This design was run with modified .lib files in place of the original ASAP7 PDK's. Gate delays, capacitances and power were changed (see the excerpt below), so these are not the results of the original ASAP7. The PDK's .lef, .gds and wire RC files are unchanged.

## config.mk

```make
export PLATFORM = asap7
export DESIGN_NAME = prog_loader
export DESIGN_NICKNAME = d
export VERILOG_FILES = /design/src/rtl/prog_loader.sv
export SDC_FILE = /design/constraint.sdc
export NUM_CORES = 1
export LEC_CHECK = 0
export BUFFER_PORTS_ARGS = -buffer_cell BUFx2_ASAP7_75t_R
export CAP_MARGIN = 15
export CORE_MARGIN = 1.2
export CORE_UTILIZATION = 46
export CORNER = WC
export CTS_CLUSTER_DIAMETER = 10
export CTS_CLUSTER_SIZE = 28
export DETAILED_ROUTE_END_ITERATION = 10
export HOLD_SLACK_MARGIN = 2.0
export MAX_ROUTING_LAYER = M5
export PLACE_DENSITY = 0.7
export SLEW_MARGIN = 15
export SYNTH_ARGS = -nofsm -noshare
export SYNTH_HDL_FRONTEND = slang
export SYNTH_SLANG_ARGS = --single-unit
export WC_NLDM_LIB_FILES = /design/modified/asap7sc7p5t_AO_RVT_SS_nldm_211120.lib /design/modified/asap7sc7p5t_INVBUF_RVT_SS_nldm_220122.lib /design/modified/asap7sc7p5t_OA_RVT_SS_nldm_211120.lib /design/modified/asap7sc7p5t_SIMPLE_RVT_SS_nldm_211120.lib /design/modified/asap7sc7p5t_SEQ_RVT_SS_nldm_220123.lib
```

## constraint.sdc

```tcl
# times in ps, capacitances in fF
create_clock -name clk -period 830 [get_ports clk]
set_input_delay 166 -clock clk [delete_from_list [all_inputs] [get_ports clk]]
set_output_delay 166 -clock clk [all_outputs]
set_load 2 [all_outputs]
```

## src/rtl/prog_loader.sv

```systemverilog
// Boot loader: unpacks a framed byte stream into 14-bit program words,
// writes them to program memory and releases the cpu once the checksum verifies.
module prog_loader #(
    parameter int unsigned ADDR_W = 11,
    parameter int unsigned WORD_W = 14,
    parameter int unsigned DEPTH  = 2048
) (
    input  logic              clk,
    input  logic              reset,
    input  logic              start,
    input  logic [7:0]        rx_data,
    input  logic              rx_valid,
    output logic              rx_ready,
    output logic              mem_we,
    output logic [ADDR_W-1:0] mem_addr,
    output logic [WORD_W-1:0] mem_wdata,
    output logic              cpu_hold,
    output logic              done,
    output logic              error,
    output logic [ADDR_W:0]   word_count
);

    localparam logic [2:0] IDLE   = 3'd0;
    localparam logic [2:0] LEN_HI = 3'd1;
    localparam logic [2:0] LEN_LO = 3'd2;
    localparam logic [2:0] W_HI   = 3'd3;
    localparam logic [2:0] W_LO   = 3'd4;
    localparam logic [2:0] CHK    = 3'd5;
    localparam logic [2:0] DONE   = 3'd6;
    localparam logic [2:0] ERR    = 3'd7;

    logic [2:0]        state_q, state_d;
    logic [15:0]       len_q, len_d;
    logic [5:0]        hi_q, hi_d;
    logic [7:0]        sum_q, sum_d;
    logic              mem_we_q, mem_we_d;
    logic [ADDR_W-1:0] mem_addr_q, mem_addr_d;
    logic [WORD_W-1:0] mem_wdata_q, mem_wdata_d;
    logic [ADDR_W:0]   word_count_q, word_count_d;

    logic        accept;
    logic [7:0]  sum_next;
    logic [15:0] len_next;
    logic        last_word;

    assign rx_ready = (state_q == LEN_HI) || (state_q == LEN_LO) || (state_q == W_HI) ||
                      (state_q == W_LO)   || (state_q == CHK);
    assign accept   = rx_valid && rx_ready;
    assign sum_next = sum_q + rx_data;
    assign len_next = {len_q[15:8], rx_data};
    // word_count counts words already accepted, so +1 gives the number of the word now arriving
    assign last_word = ((32'(word_count_q) + 32'd1) == 32'(len_q));

    always_comb begin
        state_d      = state_q;
        len_d        = len_q;
        hi_d         = hi_q;
        sum_d        = sum_q;
        mem_we_d     = 1'b0;
        mem_addr_d   = mem_addr_q;
        mem_wdata_d  = mem_wdata_q;
        word_count_d = word_count_q;

        case (state_q)
            IDLE, DONE, ERR: begin
                if (start) begin
                    state_d      = LEN_HI;
                    word_count_d = '0;
                    sum_d        = '0;
                end
            end
            LEN_HI: begin
                if (accept) begin
                    len_d   = {rx_data, 8'h00};
                    sum_d   = sum_next;
                    state_d = LEN_LO;
                end
            end
            LEN_LO: begin
                if (accept) begin
                    len_d = len_next;
                    sum_d = sum_next;
                    if ((len_next == 16'd0) || (32'(len_next) > DEPTH)) begin
                        state_d = ERR;
                    end else begin
                        state_d = W_HI;
                    end
                end
            end
            W_HI: begin
                if (accept) begin
                    sum_d = sum_next;
                    if (rx_data[7:6] != 2'b00) begin
                        state_d = ERR;
                    end else begin
                        hi_d    = rx_data[5:0];
                        state_d = W_LO;
                    end
                end
            end
            W_LO: begin
                if (accept) begin
                    sum_d        = sum_next;
                    mem_we_d     = 1'b1;
                    mem_addr_d   = word_count_q[ADDR_W-1:0];
                    mem_wdata_d  = {hi_q, rx_data};
                    word_count_d = word_count_q + 1'b1;
                    state_d      = last_word ? CHK : W_HI;
                end
            end
            CHK: begin
                if (accept) begin
                    sum_d   = sum_next;
                    state_d = (sum_next == 8'h00) ? DONE : ERR;
                end
            end
            default: state_d = IDLE;
        endcase
    end

    always_ff @(posedge clk) begin
        if (reset) begin
            state_q      <= IDLE;
            len_q        <= '0;
            hi_q         <= '0;
            sum_q        <= '0;
            mem_we_q     <= 1'b0;
            mem_addr_q   <= '0;
            mem_wdata_q  <= '0;
            word_count_q <= '0;
        end else begin
            state_q      <= state_d;
            len_q        <= len_d;
            hi_q         <= hi_d;
            sum_q        <= sum_d;
            mem_we_q     <= mem_we_d;
            mem_addr_q   <= mem_addr_d;
            mem_wdata_q  <= mem_wdata_d;
            word_count_q <= word_count_d;
        end
    end

    assign mem_we     = mem_we_q;
    assign mem_addr   = mem_addr_q;
    assign mem_wdata  = mem_wdata_q;
    assign word_count = word_count_q;
    assign done       = (state_q == DONE);
    assign error      = (state_q == ERR);
    assign cpu_hold   = (state_q != DONE);

endmodule

```

## asap7_excerpts/config.mk

```make
# Some lines of asap7/config.mk
# The design's config.mk overrides what is set with ?=.
export DONT_USE_CELLS          = *x1p*_ASAP7* *xp*_ASAP7*
export DONT_USE_CELLS          += SDF* ICG*
export MIN_ROUTING_LAYER       ?= M2
export MIN_CLK_ROUTING_LAYER   ?= M4
export MAX_ROUTING_LAYER       ?= M7
```

## asap7_excerpts/tech.lef

```lef
# Some lines of asap7/lef/asap7_tech_1x_201209.lef
LAYER M1
  TYPE ROUTING ;
  DIRECTION VERTICAL ;
  PITCH 0.036 ;
  WIDTH 0.018 ;
END M1
LAYER M2
  TYPE ROUTING ;
  DIRECTION HORIZONTAL ;
  WIDTH 0.018 ;
  PITCH 0.045 0.036 ;
END M2
LAYER M3
  TYPE ROUTING ;
  DIRECTION VERTICAL ;
  PITCH 0.036 ;
  WIDTH 0.018 ;
END M3
LAYER M4
  TYPE ROUTING ;
  DIRECTION HORIZONTAL ;
  PITCH 0.048 ;
  WIDTH 0.024 ;
END M4
LAYER M5
  TYPE ROUTING ;
  DIRECTION VERTICAL ;
  PITCH 0.048 ;
  WIDTH 0.024 ;
END M5
LAYER M6
  TYPE ROUTING ;
  DIRECTION HORIZONTAL ;
  PITCH 0.064 ;
  WIDTH 0.032 ;
END M6
LAYER M7
  TYPE ROUTING ;
  DIRECTION VERTICAL ;
  PITCH 0.064 ;
  WIDTH 0.032 ;
  TYPE ROUTING ;
  DIRECTION VERTICAL ;
END M7
# Some lines of asap7/lef/asap7sc7p5t_28_R_1x_220121a.lef
SITE asap7sc7p5t
  CLASS CORE ;
  SIZE 0.054 BY 0.270 ;
END asap7sc7p5t
```

## asap7_excerpts/setRC.tcl

```tcl
# Some lines of asap7/setRC.tcl
# kohm/um and fF/um, for estimates until the routed wires are extracted.
set_layer_rc -layer M2 -resistance 4.62311E-02 -capacitance 1.84542E-01
set_layer_rc -layer M3 -resistance 3.63251E-02 -capacitance 1.53955E-01
set_layer_rc -layer M4 -resistance 2.03083E-02 -capacitance 1.89434E-01
set_layer_rc -layer M5 -resistance 1.93005E-02 -capacitance 1.71593E-01
set_layer_rc -layer M6 -resistance 1.18619E-02 -capacitance 1.76146E-01
set_layer_rc -layer M7 -resistance 1.25311E-02 -capacitance 1.47030E-01
set_wire_rc -signal -resistance 3.23151E-02 -capacitance 1.73323E-01
set_wire_rc -clock -resistance 5.13971E-02 -capacitance 1.44549E-01
```

## asap7_excerpts/modified/cells.lib

```liberty
/* Modified .lib (not the original ASAP7 values) */
/* An excerpt, not the whole library; the values are the modified ones that the flow read. Cells:
   for some kinds of gate, the type with the most instances after synthesis of the first run. Some
   cells of the worst setup path after layout of the first run are included. Some of that path's
   arcs have their delay table, with only the index points near the path's slews and loads. The
   other tables are samples, cut to their first index points. All files have the units and
   conditions of the first. Other cells, attributes and tables are omitted. */
/* /design/modified/asap7sc7p5t_AO_RVT_SS_nldm_211120.lib (modified) */
library (asap7sc7p5t_AO_RVT_SS_nldm_211120) {
  delay_model : table_lookup;
  capacitive_load_unit (1,ff);
  leakage_power_unit : "1pW";
  time_unit : "1ps";
  voltage_unit : "1V";
  nom_voltage : 0.63;
  lu_table_template (delay_template_7x7_x1) {
    variable_1 : input_net_transition;
    variable_2 : total_output_net_capacitance;
  }
  cell (AO21x1_ASAP7_75t_R) {
    area : 0.08748;
    leakage_power () {
      value : 877.564;
    }
    pin (Y) {
      direction : output;
      function : "(A1 * A2) + (B)";
      max_capacitance : 46.08;
      timing () {
        related_pin : "A1";
        timing_sense : positive_unate;
        timing_type : combinational;
        cell_rise (delay_template_7x7_x1) {
          index_1 ("5, 10, 20");
          index_2 ("0.72, 1.44, 2.88");
          values ( \
            "28.7006, 34.8079, 46.0599", \
            "30.1693, 36.2802, 47.5305", \
            "33.0099, 39.0809, 50.335" \
          );
        }
      }
    }
    pin (A1) {
      direction : input;
      capacitance : 0.694583;
      rise_capacitance : 0.694583;
      fall_capacitance : 0.684531;
    }
    pin (A2) {
      direction : input;
      capacitance : 0.71314;
      rise_capacitance : 0.712819;
      fall_capacitance : 0.71314;
    }
    pin (B) {
      direction : input;
      capacitance : 0.71434;
      rise_capacitance : 0.70921;
      fall_capacitance : 0.71434;
    }
  }
}
/* /design/modified/asap7sc7p5t_INVBUF_RVT_SS_nldm_220122.lib (modified) */
library (asap7sc7p5t_INVBUF_RVT_SS_nldm_211120) {
  lu_table_template (delay_template_7x7_x1) {
    variable_1 : input_net_transition;
    variable_2 : total_output_net_capacitance;
  }
  cell (BUFx2_ASAP7_75t_R) {
    area : 0.0729;
    leakage_power () {
      value : 1131.54;
    }
    pin (Y) {
      direction : output;
      function : "A";
      max_capacitance : 92.16;
      timing () {
        related_pin : "A";
        timing_sense : positive_unate;
        timing_type : combinational;
        cell_fall (delay_template_7x7_x1) {
          index_1 ("40, 80");
          index_2 ("1.44, 2.88");
          values ( \
            "57.5844, 64.2895", \
            "73.564, 80.7134" \
          );
        }
      }
    }
    pin (A) {
      direction : input;
      capacitance : 0.63819;
      rise_capacitance : 0.63819;
      fall_capacitance : 0.638033;
    }
  }
  cell (INVx1_ASAP7_75t_R) {
    area : 0.04374;
    leakage_power () {
      value : 346.507;
    }
    pin (Y) {
      direction : output;
      function : "!A";
      max_capacitance : 46.08;
      timing () {
        related_pin : "A";
        timing_sense : negative_unate;
        timing_type : combinational;
        cell_rise (delay_template_7x7_x1) {
          index_1 ("5, 10, 20");
          index_2 ("0.72, 1.44");
          values ( \
            "10.9296, 16.0856", \
            "12.8761, 18.0676", \
            "16.731, 22.0317" \
          );
        }
      }
    }
    pin (A) {
      direction : input;
      capacitance : 0.578766;
      rise_capacitance : 0.578766;
      fall_capacitance : 0.578112;
    }
  }
}
/* /design/modified/asap7sc7p5t_OA_RVT_SS_nldm_211120.lib (modified) */
library (asap7sc7p5t_OA_RVT_SS_nldm_211120) {
  lu_table_template (delay_template_7x7_x1) {
    variable_1 : input_net_transition;
    variable_2 : total_output_net_capacitance;
  }
  power_lut_template (power_template_7x7_x1) {
    variable_1 : input_transition_time;
    variable_2 : total_output_net_capacitance;
  }
  cell (OA211x2_ASAP7_75t_R) {
    area : 0.11664;
    leakage_power () {
      value : 875.441;
    }
    pin (Y) {
      direction : output;
      function : "(A1 * B * C) + (A2 * B * C)";
      max_capacitance : 92.16;
      timing () {
        related_pin : "A1";
        timing_sense : positive_unate;
        timing_type : combinational;
        cell_rise (delay_template_7x7_x1) {
          index_1 ("5, 10, 20");
          index_2 ("1.44, 2.88");
          values ( \
            "37.8339, 44.3584", \
            "39.2214, 45.7299", \
            "42.1827, 48.7102" \
          );
        }
      }
      internal_power () {
        related_pin : "C";
        when : "(!A1 * A2 * B)";
        rise_power (power_template_7x7_x1) {
          index_1 ("5, 10");
          index_2 ("1.44, 2.88, 5.76");
          values ( \
            "0.256683, 0.26341, 0.272974", \
            "0.255476, 0.262222, 0.271875" \
          );
        }
      }
    }
    pin (A1) {
      direction : input;
      capacitance : 0.574698;
      rise_capacitance : 0.571569;
      fall_capacitance : 0.574698;
    }
    pin (A2) {
      direction : input;
      capacitance : 0.611382;
      rise_capacitance : 0.611382;
      fall_capacitance : 0.61081;
    }
    pin (B) {
      direction : input;
      capacitance : 0.463476;
      rise_capacitance : 0.463476;
      fall_capacitance : 0.457117;
    }
    pin (C) {
      direction : input;
      capacitance : 0.476448;
      rise_capacitance : 0.476448;
      fall_capacitance : 0.467702;
    }
  }
}
/* /design/modified/asap7sc7p5t_SIMPLE_RVT_SS_nldm_211120.lib (modified) */
library (asap7sc7p5t_SIMPLE_RVT_SS_nldm_211120) {
  lu_table_template (delay_template_7x7_x1) {
    variable_1 : input_net_transition;
    variable_2 : total_output_net_capacitance;
  }
  power_lut_template (power_template_7x7_x1) {
    variable_1 : input_transition_time;
    variable_2 : total_output_net_capacitance;
  }
  cell (AND2x2_ASAP7_75t_R) {
    area : 0.08748;
    leakage_power () {
      value : 1151.81;
    }
    pin (Y) {
      direction : output;
      function : "(A * B)";
      max_capacitance : 92.16;
    }
    pin (A) {
      direction : input;
      capacitance : 0.443021;
      rise_capacitance : 0.443021;
      fall_capacitance : 0.432782;
    }
    pin (B) {
      direction : input;
      capacitance : 0.485484;
      rise_capacitance : 0.484989;
      fall_capacitance : 0.485484;
    }
  }
  cell (AND3x1_ASAP7_75t_R) {
    area : 0.08748;
    pin (Y) {
      direction : output;
      function : "(A * B * C)";
      max_capacitance : 46.08;
      timing () {
        related_pin : "A";
        timing_sense : positive_unate;
        timing_type : combinational;
        cell_rise (delay_template_7x7_x1) {
          index_1 ("160, 320");
          index_2 ("0.72, 1.44, 2.88");
          values ( \
            "98.878, 108.376, 124.894", \
            "128.14, 138.494, 155.124" \
          );
        }
      }
    }
    pin (A) {
      direction : input;
      capacitance : 0.543181;
      rise_capacitance : 0.541576;
      fall_capacitance : 0.543181;
    }
    pin (B) {
      direction : input;
      capacitance : 0.506022;
      rise_capacitance : 0.506022;
      fall_capacitance : 0.496964;
    }
    pin (C) {
      direction : input;
      capacitance : 0.50524;
      rise_capacitance : 0.50524;
      fall_capacitance : 0.494432;
    }
  }
  cell (MAJx2_ASAP7_75t_R) {
    area : 0.13122;
    leakage_power () {
      value : 1345.33;
    }
    pin (Y) {
      direction : output;
      function : "(A * B) + (A * C) + (B * C)";
      max_capacitance : 92.16;
      timing () {
        related_pin : "A";
        timing_sense : positive_unate;
        timing_type : combinational;
        cell_rise (delay_template_7x7_x1) {
          index_1 ("5, 10, 20");
          index_2 ("1.44, 2.88, 5.76");
          values ( \
            "52.9557, 62.7912, 79.8233", \
            "55.5031, 65.3112, 82.3641", \
            "60.8423, 70.6288, 87.6493" \
          );
        }
      }
    }
    pin (A) {
      direction : input;
      capacitance : 0.561439;
      rise_capacitance : 0.56115;
      fall_capacitance : 0.561439;
    }
    pin (B) {
      direction : input;
      capacitance : 1.05669;
      rise_capacitance : 1.04821;
      fall_capacitance : 1.05669;
    }
    pin (C) {
      direction : input;
      capacitance : 0.891447;
      rise_capacitance : 0.891447;
      fall_capacitance : 0.889723;
    }
  }
  cell (NAND2x1_ASAP7_75t_R) {
    area : 0.08748;
    leakage_power () {
      value : 846.517;
    }
    pin (Y) {
      direction : output;
      function : "(!A) + (!B)";
      max_capacitance : 46.08;
      timing () {
        related_pin : "A";
        timing_sense : negative_unate;
        timing_type : combinational;
        cell_rise (delay_template_7x7_x1) {
          index_1 ("5, 10");
          index_2 ("0.72, 1.44, 2.88");
          values ( \
            "15.851, 20.8772, 30.7176", \
            "17.5921, 22.6614, 32.5428" \
          );
        }
      }
      internal_power () {
        related_pin : "B";
        rise_power (power_template_7x7_x1) {
          index_1 ("5, 10, 20");
          index_2 ("0.72, 1.44, 2.88");
          values ( \
            "0.315861, 0.325741, 0.332928", \
            "0.302889, 0.31526, 0.323828", \
            "0.292815, 0.299488, 0.311979" \
          );
        }
      }
    }
    pin (A) {
      direction : input;
      capacitance : 0.924899;
      rise_capacitance : 0.924899;
      fall_capacitance : 0.89242;
    }
    pin (B) {
      direction : input;
      capacitance : 0.924444;
      rise_capacitance : 0.924352;
      fall_capacitance : 0.924444;
    }
  }
  cell (NOR2x1_ASAP7_75t_R) {
    area : 0.08748;
    leakage_power () {
      value : 838.569;
    }
    pin (Y) {
      direction : output;
      function : "(!A * !B)";
      max_capacitance : 46.08;
      timing () {
        related_pin : "B";
        timing_sense : negative_unate;
        timing_type : combinational;
        cell_fall (delay_template_7x7_x1) {
          index_1 ("20, 40, 80");
          index_2 ("1.44, 2.88");
          values ( \
            "24.1013, 33.0104", \
            "32.2521, 42.4121", \
            "44.0259, 57.9685" \
          );
        }
      }
    }
    pin (A) {
      direction : input;
      capacitance : 1.25987;
      rise_capacitance : 1.22354;
      fall_capacitance : 1.25987;
    }
    pin (B) {
      direction : input;
      capacitance : 1.28058;
      rise_capacitance : 1.28058;
      fall_capacitance : 1.27827;
    }
  }
  cell (OR3x1_ASAP7_75t_R) {
    area : 0.08748;
    leakage_power () {
      value : 504.731;
    }
    pin (Y) {
      direction : output;
      function : "(A) + (B) + (C)";
      max_capacitance : 46.08;
      timing () {
        related_pin : "A";
        timing_sense : positive_unate;
        timing_type : combinational;
        cell_rise (delay_template_7x7_x1) {
          index_1 ("5, 10");
          index_2 ("0.72, 1.44");
          values ( \
            "20.5984, 25.8166", \
            "22.4657, 27.7097" \
          );
        }
      }
    }
    pin (A) {
      direction : input;
      capacitance : 0.626064;
      rise_capacitance : 0.626064;
      fall_capacitance : 0.62522;
    }
    pin (B) {
      direction : input;
      capacitance : 0.582429;
      rise_capacitance : 0.574912;
      fall_capacitance : 0.582429;
    }
    pin (C) {
      direction : input;
      capacitance : 0.583023;
      rise_capacitance : 0.572839;
      fall_capacitance : 0.583023;
    }
  }
  cell (XNOR2x2_ASAP7_75t_R) {
    area : 0.16038;
    leakage_power () {
      value : 1771.18;
    }
    pin (Y) {
      direction : output;
      function : "(A * B) + (!A * !B)";
      max_capacitance : 92.16;
      timing () {
        related_pin : "A";
        timing_sense : positive_unate;
        timing_type : combinational;
        when : "B";
        cell_rise (delay_template_7x7_x1) {
          index_1 ("5, 10");
          index_2 ("1.44, 2.88");
          values ( \
            "47.0498, 55.7329", \
            "49.0024, 57.6885" \
          );
        }
      }
    }
    pin (A) {
      direction : input;
      capacitance : 1.00143;
      rise_capacitance : 1.00053;
      fall_capacitance : 1.00143;
    }
    pin (B) {
      direction : input;
      capacitance : 0.953258;
      rise_capacitance : 0.953258;
      fall_capacitance : 0.858749;
    }
  }
}
/* /design/modified/asap7sc7p5t_SEQ_RVT_SS_nldm_220123.lib (modified) */
library (asap7sc7p5t_SEQ_RVT_SS_nldm_220123) {
  lu_table_template (delay_template_7x7) {
    variable_1 : input_net_transition;
    variable_2 : total_output_net_capacitance;
  }
  power_lut_template (passive_power_template_7x1) {
    variable_1 : input_transition_time;
  }
  cell (DFFHQNx1_ASAP7_75t_R) {
    area : 0.2916;
    leakage_power () {
      value : 1511.16;
    }
    pin (QN) {
      direction : output;
      function : "IQN";
      max_capacitance : 46.08;
      timing () {
        related_pin : "CLK";
        timing_sense : non_unate;
        timing_type : rising_edge;
        cell_rise (delay_template_7x7) {
          index_1 ("40, 80");
          index_2 ("5.76, 11.52");
          values ( \
            "176.306, 231.025", \
            "191.232, 245.938" \
          );
        }
      }
    }
    pin (CLK) {
      direction : input;
      capacitance : 0.540432;
      rise_capacitance : 0.540346;
      fall_capacitance : 0.540432;
      internal_power () {
        when : "(!D * !QN)";
        fall_power (passive_power_template_7x1) {
          index_1 ("5, 10");
          values ( \
            "0.618284, 0.615403" \
          );
        }
      }
    }
    pin (D) {
      direction : input;
      capacitance : 0.634918;
      rise_capacitance : 0.634918;
      fall_capacitance : 0.627575;
    }
    ff (IQN,IQNN) {
      clocked_on : "CLK";
      next_state : "!D";
    }
  }
}
```

The following results are with the modified .lib, not the original.
== Yosys cells after proc, flatten, opt, wreduce, memory -nomap -nowiden ==
Cells that the tools add are included.

* Bits in registers: 71
* Bits of input ports: 12

* Add/sub/neg operators: 3
* Order comparisons: 1
* Equal/unequal tests: 16
* Multiplexer cells: 21
* Bitwise operators: 3
* Reduce and logical (&&, ||, !) cells: 22

{| class="wikitable"
|+ Operators with widths
! operator !! count
|-
| 16-bit one-hot mux with 2 select lines || 1
|-
| 12-bit 2-to-1 mux || 2
|-
| 3-bit 2-to-1 mux || 8
|-
| 8-bit 2-to-1 mux || 3
|-
| 12-bit one-hot mux with 2 select lines || 1
|-
| 3-bit one-hot mux with 6 select lines || 1
|-
| 13-bit by 16-bit == test with 1-bit output || 1
|-
| 16-bit by 12-bit greater-than comparator with 1-bit output (second input constant) || 1
|-
| 16-bit logical NOT || 1
|-
| 16-bit 2-to-1 mux || 1
|-
| 8-bit one-hot mux with 2 select lines || 1
|-
| 12-bit by 1-bit adder with 13-bit output (second input constant) || 1
|-
| 12-bit by 1-bit adder with 12-bit output (second input constant) || 1
|-
| 3-bit == test (second input constant) || 4
|-
| 2-bit != test (second input constant) || 6
|-
| 3-bit AND reduction || 4
|-
| 8-bit adder || 1
|-
| 8-bit logical NOT || 1
|-
| 3-bit by 2-bit == test with 1-bit output (second input constant) || 2
|-
| 6-bit AND reduction || 1
|-
| 2-bit nonzero test || 3
|-
| 1-bit logical OR || 5
|-
| 5-bit OR reduction || 1
|-
| 2-bit AND reduction || 2
|-
| 10 further kinds || 13
|}

== Depth between registers and ports, before layout ==
Gate-level depths: netlist of the first run.

* Word-level depth: 8
* Depth in mapped cells: 9

== Worst setup path after synthesis of the first run ==
No wires, ideal clock.

* Kind: in2reg
* From: input rx_data[0]
* To: register state_q[0]
* Arrival: 792.6 ps
* Data required time: 811.1 ps
* Slack: 18.5 ps
* Cell stages on the path: 9
* Path buffers: 0
* Cells stage by stage: INVx1 > OR2x2 > FAx1 > MAJx2 > MAJx2 > XNOR2x2 > XNOR2x2 > AND5x1 > AOI211x1

* Longest elaborated chain between the ends: 5

{| class="wikitable"
|+ Ends and longest elaborated chain
! item !! RTL line !! source
|-
| start: declaration || 11 || <nowiki>input logic [7:0] rx_data,</nowiki>
|-
| 8-bit adder || 49 || <nowiki>assign sum_next = sum_q + rx_data;</nowiki>
|-
| 8-bit logical NOT || 114 || <nowiki>state_d = (sum_next == 8'h00) ? DONE : ERR;</nowiki>
|-
| 1-bit 2-to-1 mux || 114 ||
|-
| 3-bit 2-to-1 mux || 112 || <nowiki>if (accept) begin</nowiki>
|-
| 3-bit one-hot mux with 6 select lines || 64 || <nowiki>case (state_q)</nowiki>
|-
| end signal: assignment || 132 || <nowiki>state_q <= state_d;</nowiki>
|-
| end: declaration || 32 || <nowiki>logic [2:0] state_q, state_d;</nowiki>
|}

Every way passes these cells. The select of a mux whose other input is x is not followed.
A chain may end at the register's enable or synchronous reset.

== Worst setup path in the final report of the first run ==
* From: register state_q[0]
* To: output rx_ready

* Longest elaborated chain between the ends: 5

{| class="wikitable"
|+ Ends and longest elaborated chain
! item !! RTL line !! source
|-
| 3-bit by 1-bit == test with 1-bit output or 3-bit by 2-bit == test with 1-bit output (tied branches) || 46 || <nowiki>assign rx_ready = (state_q == LEN_HI) || (state_q == LEN_LO) || (state_q == W_HI) ||</nowiki>
|-
| 1-bit logical OR (3 in series) || 46 ||
|-
| 1-bit logical OR * || 47 || <nowiki>(state_q == W_LO) || (state_q == CHK);</nowiki>
|-
| end: declaration || 13 || <nowiki>output logic rx_ready,</nowiki>
|}

Mark *: on every way between the ends. The rest lies on a longest branch, timed or not.

== Use of the excerpt's cells after synthesis of the first run ==
{| class="wikitable"
|+ Instances and area
! cell !! count !! total area (um2)
|-
| DFFHQNx1 || 71 || 20.704
|-
| INVx1 || 62 || 2.712
|-
| NAND2x1 || 39 || 3.412
|-
| AO21x1 || 32 || 2.799
|-
| OA211x2 || 29 || 3.383
|-
| OR3x1 || 29 || 2.537
|-
| BUFx2 || 29 || 2.114
|-
| XNOR2x2 || 20 || 3.208
|-
| NOR2x1 || 20 || 1.750
|-
| AND2x2 || 18 || 1.575
|-
| AND3x1 || 6 || 0.525
|-
| MAJx2 || 3 || 0.394
|-
| other types (23) || 105 || 12.874
|-
| total || 463 || 57.985
|}

== Cell delays on the worst setup path of the routed design of the first run ==
Extracted parasitics: loads include the wires, and delays are computed at the effective capacitance, not at the whole load.

* Kind: reg2out
* Launch clock arrival: 148.5 ps

{| class="wikitable"
|+ Arc by arc
! cell !! pins !! transitions !! wire delay to the input (ps) !! input transition (ps) !! load (fF) !! cell delay (ps) !! output arrival (ps)
|-
| DFFHQNx1 || CLK -> QN || rise -> rise || 0.0 || 56.5 || 8.54 || 208.0 || 356.4
|-
| AND3x1 || A -> Y || rise -> rise || 1.8 || 202.2 || 2.75 || 131.2 || 489.4
|-
| NOR2x1 || B -> Y || rise -> fall || 0.2 || 79.4 || 2.24 || 51.4 || 541.1
|-
| BUFx2 || A -> Y || fall -> fall || 0.2 || 66.9 || 2.34 || 72.6 || 613.9
|}

* Arrival: 614.2 ps
* Data required time: 664.0 ps
* Slack: 49.8 ps

The following results are with the modified .lib, not the original.
==> run summary, run 1 <==
# diodes -> 0
DRC Markers -> 0
Adder-cell share of the synthesized area -> 0.0103
Critical path fanouts, max -> 9
Hold depth -> 2
Final setup violating endpoints -> 0
Status -> completed
Critical Path AT -> 614 ps
M2 WL -> 469 um
Commonest non-fill, non-tap cells in the layout -> DFFHQNx1, BUFx2, INVx1, NAND2x1, AO21x1
Ys async rst share -> 0
Crit path cell chain -> AND3x1, NOR2x1, BUFx2
Post-CTS Setup Bufs -> 0
Routed len/inst -> 1.89 um
Slowest cell on crit path -> DFFHQNx1
Post-synthesis sequential area ratio -> 0.357
Post-DRT Antenna Nets -> 0
Post-synth cell types -> 35
Critical Path Max Stage Delay -> 208 ps
R2r startpoint -> sum_q[1]
Core area -> 124 um^2
Hold path start -> rx_data[1]
GRT Util Overall -> 0.102
Hold WS -> 65.6 ps
Syn Std Cell Area -> 58.0 um^2
Die Span Y -> 13.6 um
Num rows -> 41
CTS Buf Count -> 9
Post-Syn Instances -> 463
First-pass GRT wire length -> 1.83 mm
GRT overflow -> 0
Flop and latch count out of synthesis -> 71
Unrepaired setup endpoints after global routing -> no
Max Cap Violations -> 0
Vias per inst -> 6.69
Fmax achieved -> 1280 MHz
Initial core utilization -> 0.469
Yosys warnings -> 1
Routed wire length -> 1.13 mm
Cts hold-fix bufs -> 0
Hold Path Sink -> mem_wdata[1]
Crit end category -> output pin
Worst Path Required -> 664 ps
Area Overhead vs Synth -> 11.6%
Crit path time final -> 780 ps
Drt first pass iters -> 3
# port buffers -> 53
Period Utilization, post-route -> 0.940
DRT iter0 DRCs -> 76
Post-synthesis simple-gate area fraction -> 0.216
I/O pin count -> 54
Chip width -> 13.6 um
Critical path startpoint category -> flop
Largest net degree at the start of global routing -> 40
Relative slew margins -> 0.211
Max IR drop VDD -> 0.00208 V
Fillers -> 647
Post-DP HPWL -> 812 um
WS Path Type -> flop to output pin
Layout net count -> 527
Xor/xnor share of the synthesized area -> 0.0971
PwrDens -> 5060 nW/um^2
R2R Path End -> state_q[0]
Final slew viol count -> 0
Hold Fails Final Rpt -> 0
Post-cts sizing count -> 0
Layout Utilization -> 0.523
Routed via count -> 4013
M3 wire len -> 540 um
Worst-path clk slew -> 59 ps
Avg Cell Area, Syn -> 0.125 um^2
Reg2Reg Setup Slack -> 55 ps
Syn nets -> 476
H-tree lvl count -> 3
Pwr Total -> 327 uW
Lkg Pwr -> 0.470 uW
Gp weighted congestion -> 0.577
Fin Clk Skew -> 11.3 ps
Most common cell after layout, fill and taps aside -> DFFHQNx1
Vias in the first global route -> 3846
Reg2Reg Depth -> 7
Worst slew pin tran -> 252 ps
Compound-Gate Fraction of Synth Area -> 0.227
Worst skew pair latency -> 150 ps
Die area -> 186 um^2
Synth Flop Type -> DFFHQNx1
WL M4 -> 86 um
Fraction of layout cells with a size suffix above 1 -> 0.402
CTS tree -> done
Clock root buffer -> BUFx4
Hold Crit Class -> primary input to flop
Largest family of logic cells by synthesized area -> compound AO/OA/AOI/OAI gates
Setup TNS -> 0 ps
# clock sinks -> 71
Clock Path Buffers -> 2
critical path, delay by kind of cell, from the launching register on:
family | cells | cell delay, ps
buffers and inverters | 1 | 73
flip-flops | 1 | 208
AND/OR/NAND/NOR | 2 | 183
kinds of logic after synthesis:
group | after synthesis
and+or+nand+nor | 139
AOI/OAI and AO/OA | 119
buffers and inverters | 95
DFF | 71
xor gates and xnor gates | 35
adders and majority gates | 4
cell usage after synthesis, types with 2 or more instances:
cell type | number | area [um^2]
BUFx2 | 29 | 2.11
AOI211x1 | 2 | 0.350
XOR2x2 | 14 | 2.25
DFFHQNx1 | 71 | 20.7
AND4x1 | 3 | 0.306
AO21x1 | 32 | 2.80
AOI21x1 | 22 | 2.57
OR3x1 | 29 | 2.54
OR4x1 | 5 | 0.510
AND3x1 | 6 | 0.525
OR2x2 | 8 | 0.700
OR5x1 | 3 | 0.350
NOR2x1 | 20 | 1.75
XNOR2x2 | 20 | 3.21
OA21x2 | 18 | 1.84
OA211x2 | 29 | 3.38
MAJx2 | 3 | 0.394
AO22x1 | 4 | 0.525
BUFx6f | 3 | 0.437
INVx1 | 62 | 2.71
OR4x2 | 2 | 0.233
OAI21x1 | 2 | 0.233
AND5x1 | 2 | 0.233
AND2x2 | 18 | 1.57
NAND2x1 | 39 | 3.41
OA22x2 | 2 | 0.292
OAI22x1 | 5 | 0.729
OR3x2 | 3 | 0.306
sequential cells by signal, indices dropped and copies added (netlist names):
| signal | flops |
|---|---|
| sum_q | 8 |
| hi_q | 6 |
| mem_we | 1 |
| mem_addr | 11 |
| word_count | 12 |
| len_q | 16 |
| mem_wdata | 14 |
| state_q | 3 |
cell type report:
type / instances / area (um^2) / area share
multi-input cells: 297 / 31.9 / 0.494
flip-flops and latches: 71 / 20.7 / 0.320
repair buffers: 73 / 5.48 / 0.0847
inverters: 62 / 2.73 / 0.0421
well taps: 82 / 2.39 / 0.0370
clock buffers: 9 / 0.919 / 0.0142
clock inverters: 6 / 0.539 / 0.00834
routing by layer:
layer  part of all wire  global-route usage
M4                0.076              0.0261
M2                 0.41               0.174
M5                0.031              0.0270
M7                    0                   -
M3                 0.48               0.154
M6                    0                   -
power breakdown:
part           leakage (uW)  internal (uW)  total (uW)  switching, uW
sequential           0.0867            129         139           10.3
combinational         0.371           77.2         129           51.5
clock                0.0132           24.9        58.9           34.0
total                 0.470            231         327           95.8
worst max path at each step:
stage / start / to / cells after the start
2_1_floorplan: rx_data[0] / state_q[0] / 9
3_3_place_gp: rx_data[0] / state_q[0] / 10
3_5_place_dp: rx_data[0] / state_q[0] / 10
4_1_cts: state_q[0] / rx_ready / 3
5_1_grt: state_q[0] / rx_ready / 3
6_report: state_q[0] / rx_ready / 3
metrics by stage:
stage / worst slack [ps] / instances / area [um^2]
2_1_floorplan: 18.5 / 463 / 58.0
3_3_place_gp: 7.22 / 583 / 63.0
3_5_place_dp: 4.82 / 583 / 63.0
4_1_cts: 44.6 / 598 / 64.4
5_1_grt: 18.9 / 600 / 64.7
6_report: 49.8 / 600 / 64.7
Note: power is estimated with default switching activity, not from simulation.
==> run 2: changes to the inputs <==
--- a/config.mk
+++ b/config.mk
@@ -15,7 +15,7 @@
 export DETAILED_ROUTE_END_ITERATION = 10
 export HOLD_SLACK_MARGIN = 2.0
 export MAX_ROUTING_LAYER = M5
-export PLACE_DENSITY = 0.7
+export PLACE_DENSITY = 0.67
 export SLEW_MARGIN = 15
 export SYNTH_ARGS = -nofsm -noshare
 export SYNTH_HDL_FRONTEND = slang
==> constraint.sdc (replaced) <==
# times in ps, capacitances in fF
create_clock -name clk -period 808 [get_ports clk]
set_input_delay 161.6 -clock clk [delete_from_list [all_inputs] [get_ports clk]]
set_output_delay 161.6 -clock clk [all_outputs]
set_load 10 [all_outputs]
The following results are with the modified .lib, not the original.
==> run 2 against run 1 <==
Against the previous run:
- final area is 0.38% higher
- final cell count increased by 0.83%
- non-clock buffer count is 5 higher
- setup slack got worse by 20 ps
- power grew 5.0%
- global-route usage is 0.38 points lower
==> run summary, run 2 (synthesis gave the netlist of run 1 again) <==
Final slew viol count -> 0 (unchanged)
Worst skew pair latency -> 147 ps (-4 ps)
Fin Clk Skew -> 10.8 ps (-0.467 ps)
Layout Utilization -> 0.525 (+0.00200)
Cells after DPL -> 588 (+0.86%)
WL M4 -> 73 um (-15%)
First-pass GRT wire length -> 1.77 mm (-3.2%)
Largest net degree at the start of global routing -> 33 (-18%)
Routed wire length -> 1.11 mm (-2.1%)
Reg2Reg Setup Slack -> 30 ps (-25 ps)
Crit end category -> flop
Layout net count -> 532 (+0.95%)
Post-DRT Antenna Nets -> 0 (unchanged)
Hold depth -> 2 (unchanged)
Initial core utilization -> 0.469 (unchanged)
H-tree lvl count -> 3 (unchanged)
Core area -> 124 um^2 (unchanged)
M3 wire len -> 514 um (-4.8%)
Worst slew pin tran -> 232 ps (-20.1 ps)
Crit path time final -> 778 ps
Max reg flops -> 16 (unchanged)
Fmax achieved -> 1280 MHz
Lkg Pwr -> 0.472 uW (+0.40%)
GRT Util Overall -> 0.0979 (-0.00383)
Vias in the first global route -> 3820 (-0.68%)
Max Cap Violations -> 0 (unchanged)
Drt first pass iters -> 3 (unchanged)
DRT iter0 DRCs -> 87 (+14%)
Hold Crit Class -> primary input to flop
Clock Path Buffers -> 2 (unchanged)
M2 WL -> 480 um (+2.3%)
Fillers -> 689 (+6.5%)
# clock sinks -> 71 (unchanged)
Hold path start -> reset
Cts hold-fix bufs -> 0 (unchanged)
Unrepaired setup endpoints after global routing -> no
CTS tree -> done
Hold Fails Final Rpt -> 0 (unchanged)
Fin cells -> 605 (+0.83%)
Vias per inst -> 6.73 (+0.58%)
Top layer in use -> M5
Worst Path Required -> 946 ps (+282 ps)
DRC Markers -> 0 (unchanged)
Routed via count -> 4070 (+1.4%)
Footprint of the multi-input gates -> 31.9 um^2 (unchanged)
Dpl cell area -> 63.4 um^2 (+0.60%)
Clock root buffer -> BUFx4
CTS Buf Count -> 9 (unchanged)
I/O pin count -> 54 (unchanged)
Worst-path clk slew -> 56 ps (-3 ps)
Fraction of layout cells with a size suffix above 1 -> 0.407 (+0.00572)
Die area -> 186 um^2 (unchanged)
Hold Path Sink -> word_count[5]
# diodes -> 0 (unchanged)
Status -> completed
GRT overflow -> 0 (unchanged)
Largest register by flop count -> len_q
Commonest non-fill, non-tap cells in the layout -> BUFx2, DFFHQNx1, INVx1, NAND2x1, AO21x1
# port buffers -> 53 (unchanged)
Period Utilization, post-route -> 0.963
Max IR drop VDD -> 0.00205 V (-1.8%)
Pwr Total -> 344 uW (+5.0%)
R2r startpoint -> sum_q[1]
Relative slew margins -> 0.274 (+0.0628)
R2R Path End -> state_q[0]
PwrDens -> 5290 nW/um^2 (+4.6%)
Fin area -> 64.9 um^2 (+0.38%)
Die Span Y -> 13.6 um (unchanged)
Critical path fanouts, max -> 4 (-5)
Post-DP HPWL -> 809 um (-0.30%)
Gp weighted congestion -> 0.578 (+0.17%)
Chip width -> 13.6 um (unchanged)
Final setup violating endpoints -> 0 (unchanged)
Hold WS -> 74.2 ps (+8.69 ps)
Register Area -> 20.7 um^2 (about the same)
Critical path startpoint category -> flop
Reg2Reg Depth -> 7 (unchanged)
Routed len/inst -> 1.83 um (-2.9%)
Num rows -> 41 (unchanged)
WS Path Type -> flop to flop
Most common cell after layout, fill and taps aside -> BUFx2
Area Overhead vs Synth -> 12.0%
Critical Path AT -> 916 ps (+302 ps)
-- run 2: cell types whose count changed in the layout (fill, tap and decap cells not counted), moves of 2 or more --
cell	before	now
BUFx2	68	72
INVx3	1	4
INVx4	3	1
INVx5	2	0
-- run 2: power by group --
group | leakage, uW | internal [uW] | total [uW] | switching (uW)
logic | 0.374 | 80.4 | 146 | 65.7
clock network | 0.0119 | 24.0 | 57.0 | 33.0
registers | 0.0869 | 132 | 140 | 7.88
total | 0.472 | 237 | 344 | 107
-- run 2: worst max-delay path by stage --
stage,cells after the start,end,startpoint
detailed placement,10,state_q[0],rx_data[0]
CTS,3,rx_ready,state_q[2]
global route,7,state_q[0],sum_q[1]
floorplan,9,state_q[0],rx_data[0]
finish,7,state_q[0],sum_q[1]
global placement,10,state_q[0],rx_data[0]
-- run 2: critical path: stages (launching register included) --
cell      delay, ps
DFFHQNx1        173
FAx1            126
BUFx2            91
XOR2x2           70
XNOR2x2          69
AND5x1           95
AND5x1          105
AOI211x1         41
-- run 2: repair_timing --
item,4_1_cts,5_1_grt
endpoints found under the hold margin,0,0
setup endpoints to repair,0,1
resized for setup,0,1
setup buffers,0,0
-- run 2: per-layer routing --
| layer | global-route usage | vias up |
|---|---|---|
| M1 | - | 1649 |
| M2 | 0.176 | 2189 |
| M3 | 0.143 | 188 |
| M4 | 0.0209 | 44 |
| M5 | 0.0281 | 0 |
| M6 | - | 0 |
| M7 | - | - |
-- run 2: cell type report --
| type | instances | area share |
|---|---|---|
| Clock buffer | 9 | 0.0141 |
| Inverter | 62 | 0.0420 |
| Tap cell | 82 | 0.0368 |
| Timing Repair Buffer | 78 | 0.0898 |
| Sequential cell | 71 | 0.319 |
| Clock inverter | 6 | 0.00651 |
| Multi-Input combinational cell | 297 | 0.492 |
-- run 2: per-stage QoR --
| step | TNS [ps] | worst slack, ps |
|---|---|---|
| final | 0 | 29.8 |
| after detailed placement | -16.8 | -16.8 |
| after global placement | -7.63 | -7.63 |
| after global routing | 0 | 9.39 |
| after CTS | 0 | 16.3 |
| after floorplan | 0 | 0.922 |
==> run 3: changes to the inputs <==
--- a/config.mk
+++ b/config.mk
@@ -5,7 +5,7 @@
 export SDC_FILE = /design/constraint.sdc
 export NUM_CORES = 1
 export LEC_CHECK = 0
-export BUFFER_PORTS_ARGS = -buffer_cell BUFx2_ASAP7_75t_R
+export BUFFER_PORTS_ARGS = -buffer_cell BUFx4_ASAP7_75t_R
 export CAP_MARGIN = 15
 export CORE_MARGIN = 1.2
 export CORE_UTILIZATION = 46
The following results are with the modified .lib, not the original.
==> run 3 against run 2 <==
Against the previous run:
- sequential cell count stayed put
- combinational power hardly changed
- via count is 0.37% lower
- register-to-register slack hardly changed
- sequential power hardly changed
- critical endpoint unchanged
- highest routed layer unchanged
==> run summary, run 3 (synthesis gave the netlist of run 1 again) <==
Critical path startpoint category -> flop
Hold WS -> 71.9 ps (-2.38 ps)
GRT overflow -> 0 (unchanged)
DRT iter0 DRCs -> 92 (+5.7%)
First-pass GRT wire length -> 1.78 mm (+0.39%)
Worst path depth -> 7 (unchanged)
Hold Crit Class -> primary input to flop
Vias in the first global route -> 3756 (-1.7%)
Die Span Y -> 13.6 um (unchanged)
Routed wire length -> 1.10 mm (-1.2%)
Layout Utilization -> 0.538 (+0.0128)
Cells after DPL -> 583 (-0.85%)
Unrepaired setup endpoints after global routing -> no
Critical Path Max Stage Delay -> 172 ps (about the same)
Max reg flops -> 16 (unchanged)
WS Path Type -> flop to flop
Crit end category -> flop
Final slew viol count -> 0 (unchanged)
# clock sinks -> 71 (unchanged)
Layout net count -> 527 (-0.94%)
WL M4 -> 79 um (+8.2%)
# port buffers -> 53 (unchanged)
Lkg Pwr -> 0.525 uW (+11%)
Initial core utilization -> 0.469 (unchanged)
Num rows -> 41 (unchanged)
Cts hold-fix bufs -> 0 (unchanged)
Period Utilization, post-route -> 0.963 (about the same)
WP buf/inv -> 1 (unchanged)
Post-DP HPWL -> 797 um (-1.5%)
I/O pin count -> 54 (unchanged)
Hold depth -> 3 (+1)
Core area -> 124 um^2 (unchanged)
Max Cap Violations -> 0 (unchanged)
Fmax achieved -> 1290 MHz (about the same)
CTS Buf Count -> 9 (unchanged)
Worst setup margin -> 30.0 ps (+0.256 ps)
Status -> completed
Largest register by flop count -> len_q
Crit path time final -> 778 ps (-0.256 ps)
Slowest cell on crit path -> DFFHQNx1
GRT Util Overall -> 0.0976 (-0.000254)
PwrDens -> 5270 nW/um^2 (-0.48%)
Fraction of layout cells with a size suffix above 1 -> 0.407 (-0.000715)
Relative slew margins -> 0.369 (+0.0947)
Reg2Reg Setup Slack -> 30 ps (about the same)
Gp weighted congestion -> 0.567 (-1.9%)
Clock root buffer -> BUFx4
Fin cells -> 601 (-0.66%)
H-tree lvl count -> 3 (unchanged)
Most used cell, CP -> AND5x1
Critical path fanouts, max -> 4 (unchanged)
Chip width -> 13.6 um (unchanged)
Routed via count -> 4055 (-0.37%)
Critical Path AT -> 918 ps (+2 ps)
Largest net degree at the start of global routing -> 46 (+39%)
Hold Fails Final Rpt -> 0 (unchanged)
Worst setup startpoint -> sum_q[1]
Worst-path clk slew -> 58 ps (+2 ps)
CTS tree -> done
Final setup violating endpoints -> 0 (unchanged)
DP Worst Slack -> -22.5 ps (-5.69 ps)
Crit path cell chain -> FAx1, BUFx2, XOR2x2, XNOR2x2, AND5x1, AND5x1, AOI211x1
M3 wire len -> 513 um (-0.19%)
Most common cell after layout, fill and taps aside -> DFFHQNx1
Reg2Reg Depth -> 7 (unchanged)
R2r startpoint -> sum_q[1]
DRC Markers -> 0 (unchanged)
Largest delay contributor family on the critical path -> simple AND/OR/NAND/NOR gates
# diodes -> 0 (unchanged)
Worst skew pair latency -> 149 ps (+3 ps)
Commonest non-fill, non-tap cells in the layout -> DFFHQNx1, BUFx4, INVx1, NAND2x1, AO21x1
Max IR drop VDD -> 0.00260 V (+27%)
Post-DRT Antenna Nets -> 0 (unchanged)
Hold path start -> reset
Die area -> 186 um^2 (unchanged)
Area Overhead vs Synth -> 14.7%
M2 WL -> 469 um (-2.3%)
Vias per inst -> 6.75 (+0.29%)
Clock Path Buffers -> 2 (unchanged)
Fin Clk Skew -> 10.7 ps (-0.122 ps)
Routed len/inst -> 1.82 um (-0.52%)
Worst Path Required -> 948 ps (+3 ps)
Worst slew pin tran -> 202 ps (-30.3 ps)
Drt first pass iters -> 4 (+1)
run 3: cell types whose count changed in the layout (fill, tap and decap cells not counted), sizes merged:
cell,delta
BUF,-5
INV,+1
run 3: where the power goes:
part | total (uW) | internal (uW) | switching, uW
combinational | 148 | 82.9 | 64.2
clock | 61.0 | 25.6 | 35.4
sequential | 142 | 133 | 9.17
total | 350 | 241 | 109
run 3: what timing repair did:
action	in CTS	in global routing
setup buffers	0	0
setup endpoints to repair	0	1
gates resized for setup	0	2
run 3: metal layers:
| layer | track usage | part of all wire |
|---|---|---|
| M7 | - | 0 |
| M6 | - | 0 |
| M5 | 0.0230 | 0.029 |
| M4 | 0.0244 | 0.072 |
| M3 | 0.145 | 0.47 |
| M2 | 0.174 | 0.43 |
run 3: final cells by class:
| class | instances | area [um^2] |
|---|---|---|
| fill | 678 | 57.2 |
| sequential | 71 | 20.7 |
| tap | 82 | 2.39 |
| timing repair buffer | 73 | 7.26 |
| multi-input combinational | 297 | 31.9 |
| clock buffer | 9 | 0.919 |
| clock inverter | 7 | 0.569 |
| inverter | 62 | 2.73 |
run 3: through the flow:
stage	TNS [ps]	total power [uW]	instance area (um^2)
after floorplan	0	277	58.0
after global placement	-17.8	293	64.7
after detailed placement	-22.5	294	64.7
after CTS	0	351	66.2
after global routing	0	360	66.5
final	0	350	66.5
run 3: worst min-delay path, stage by stage:
cell and delay, ps:
BUFx4 42, INVx2 28, OA21x2 33
run 3: worst paths after layout:
| path | endpoint |
|---|---|
| worst min-delay path | word_count[8] |
| worst min register to register | mem_addr[7] |
| worst max register to register | state_q[0] |
| worst max-delay path | state_q[0] |
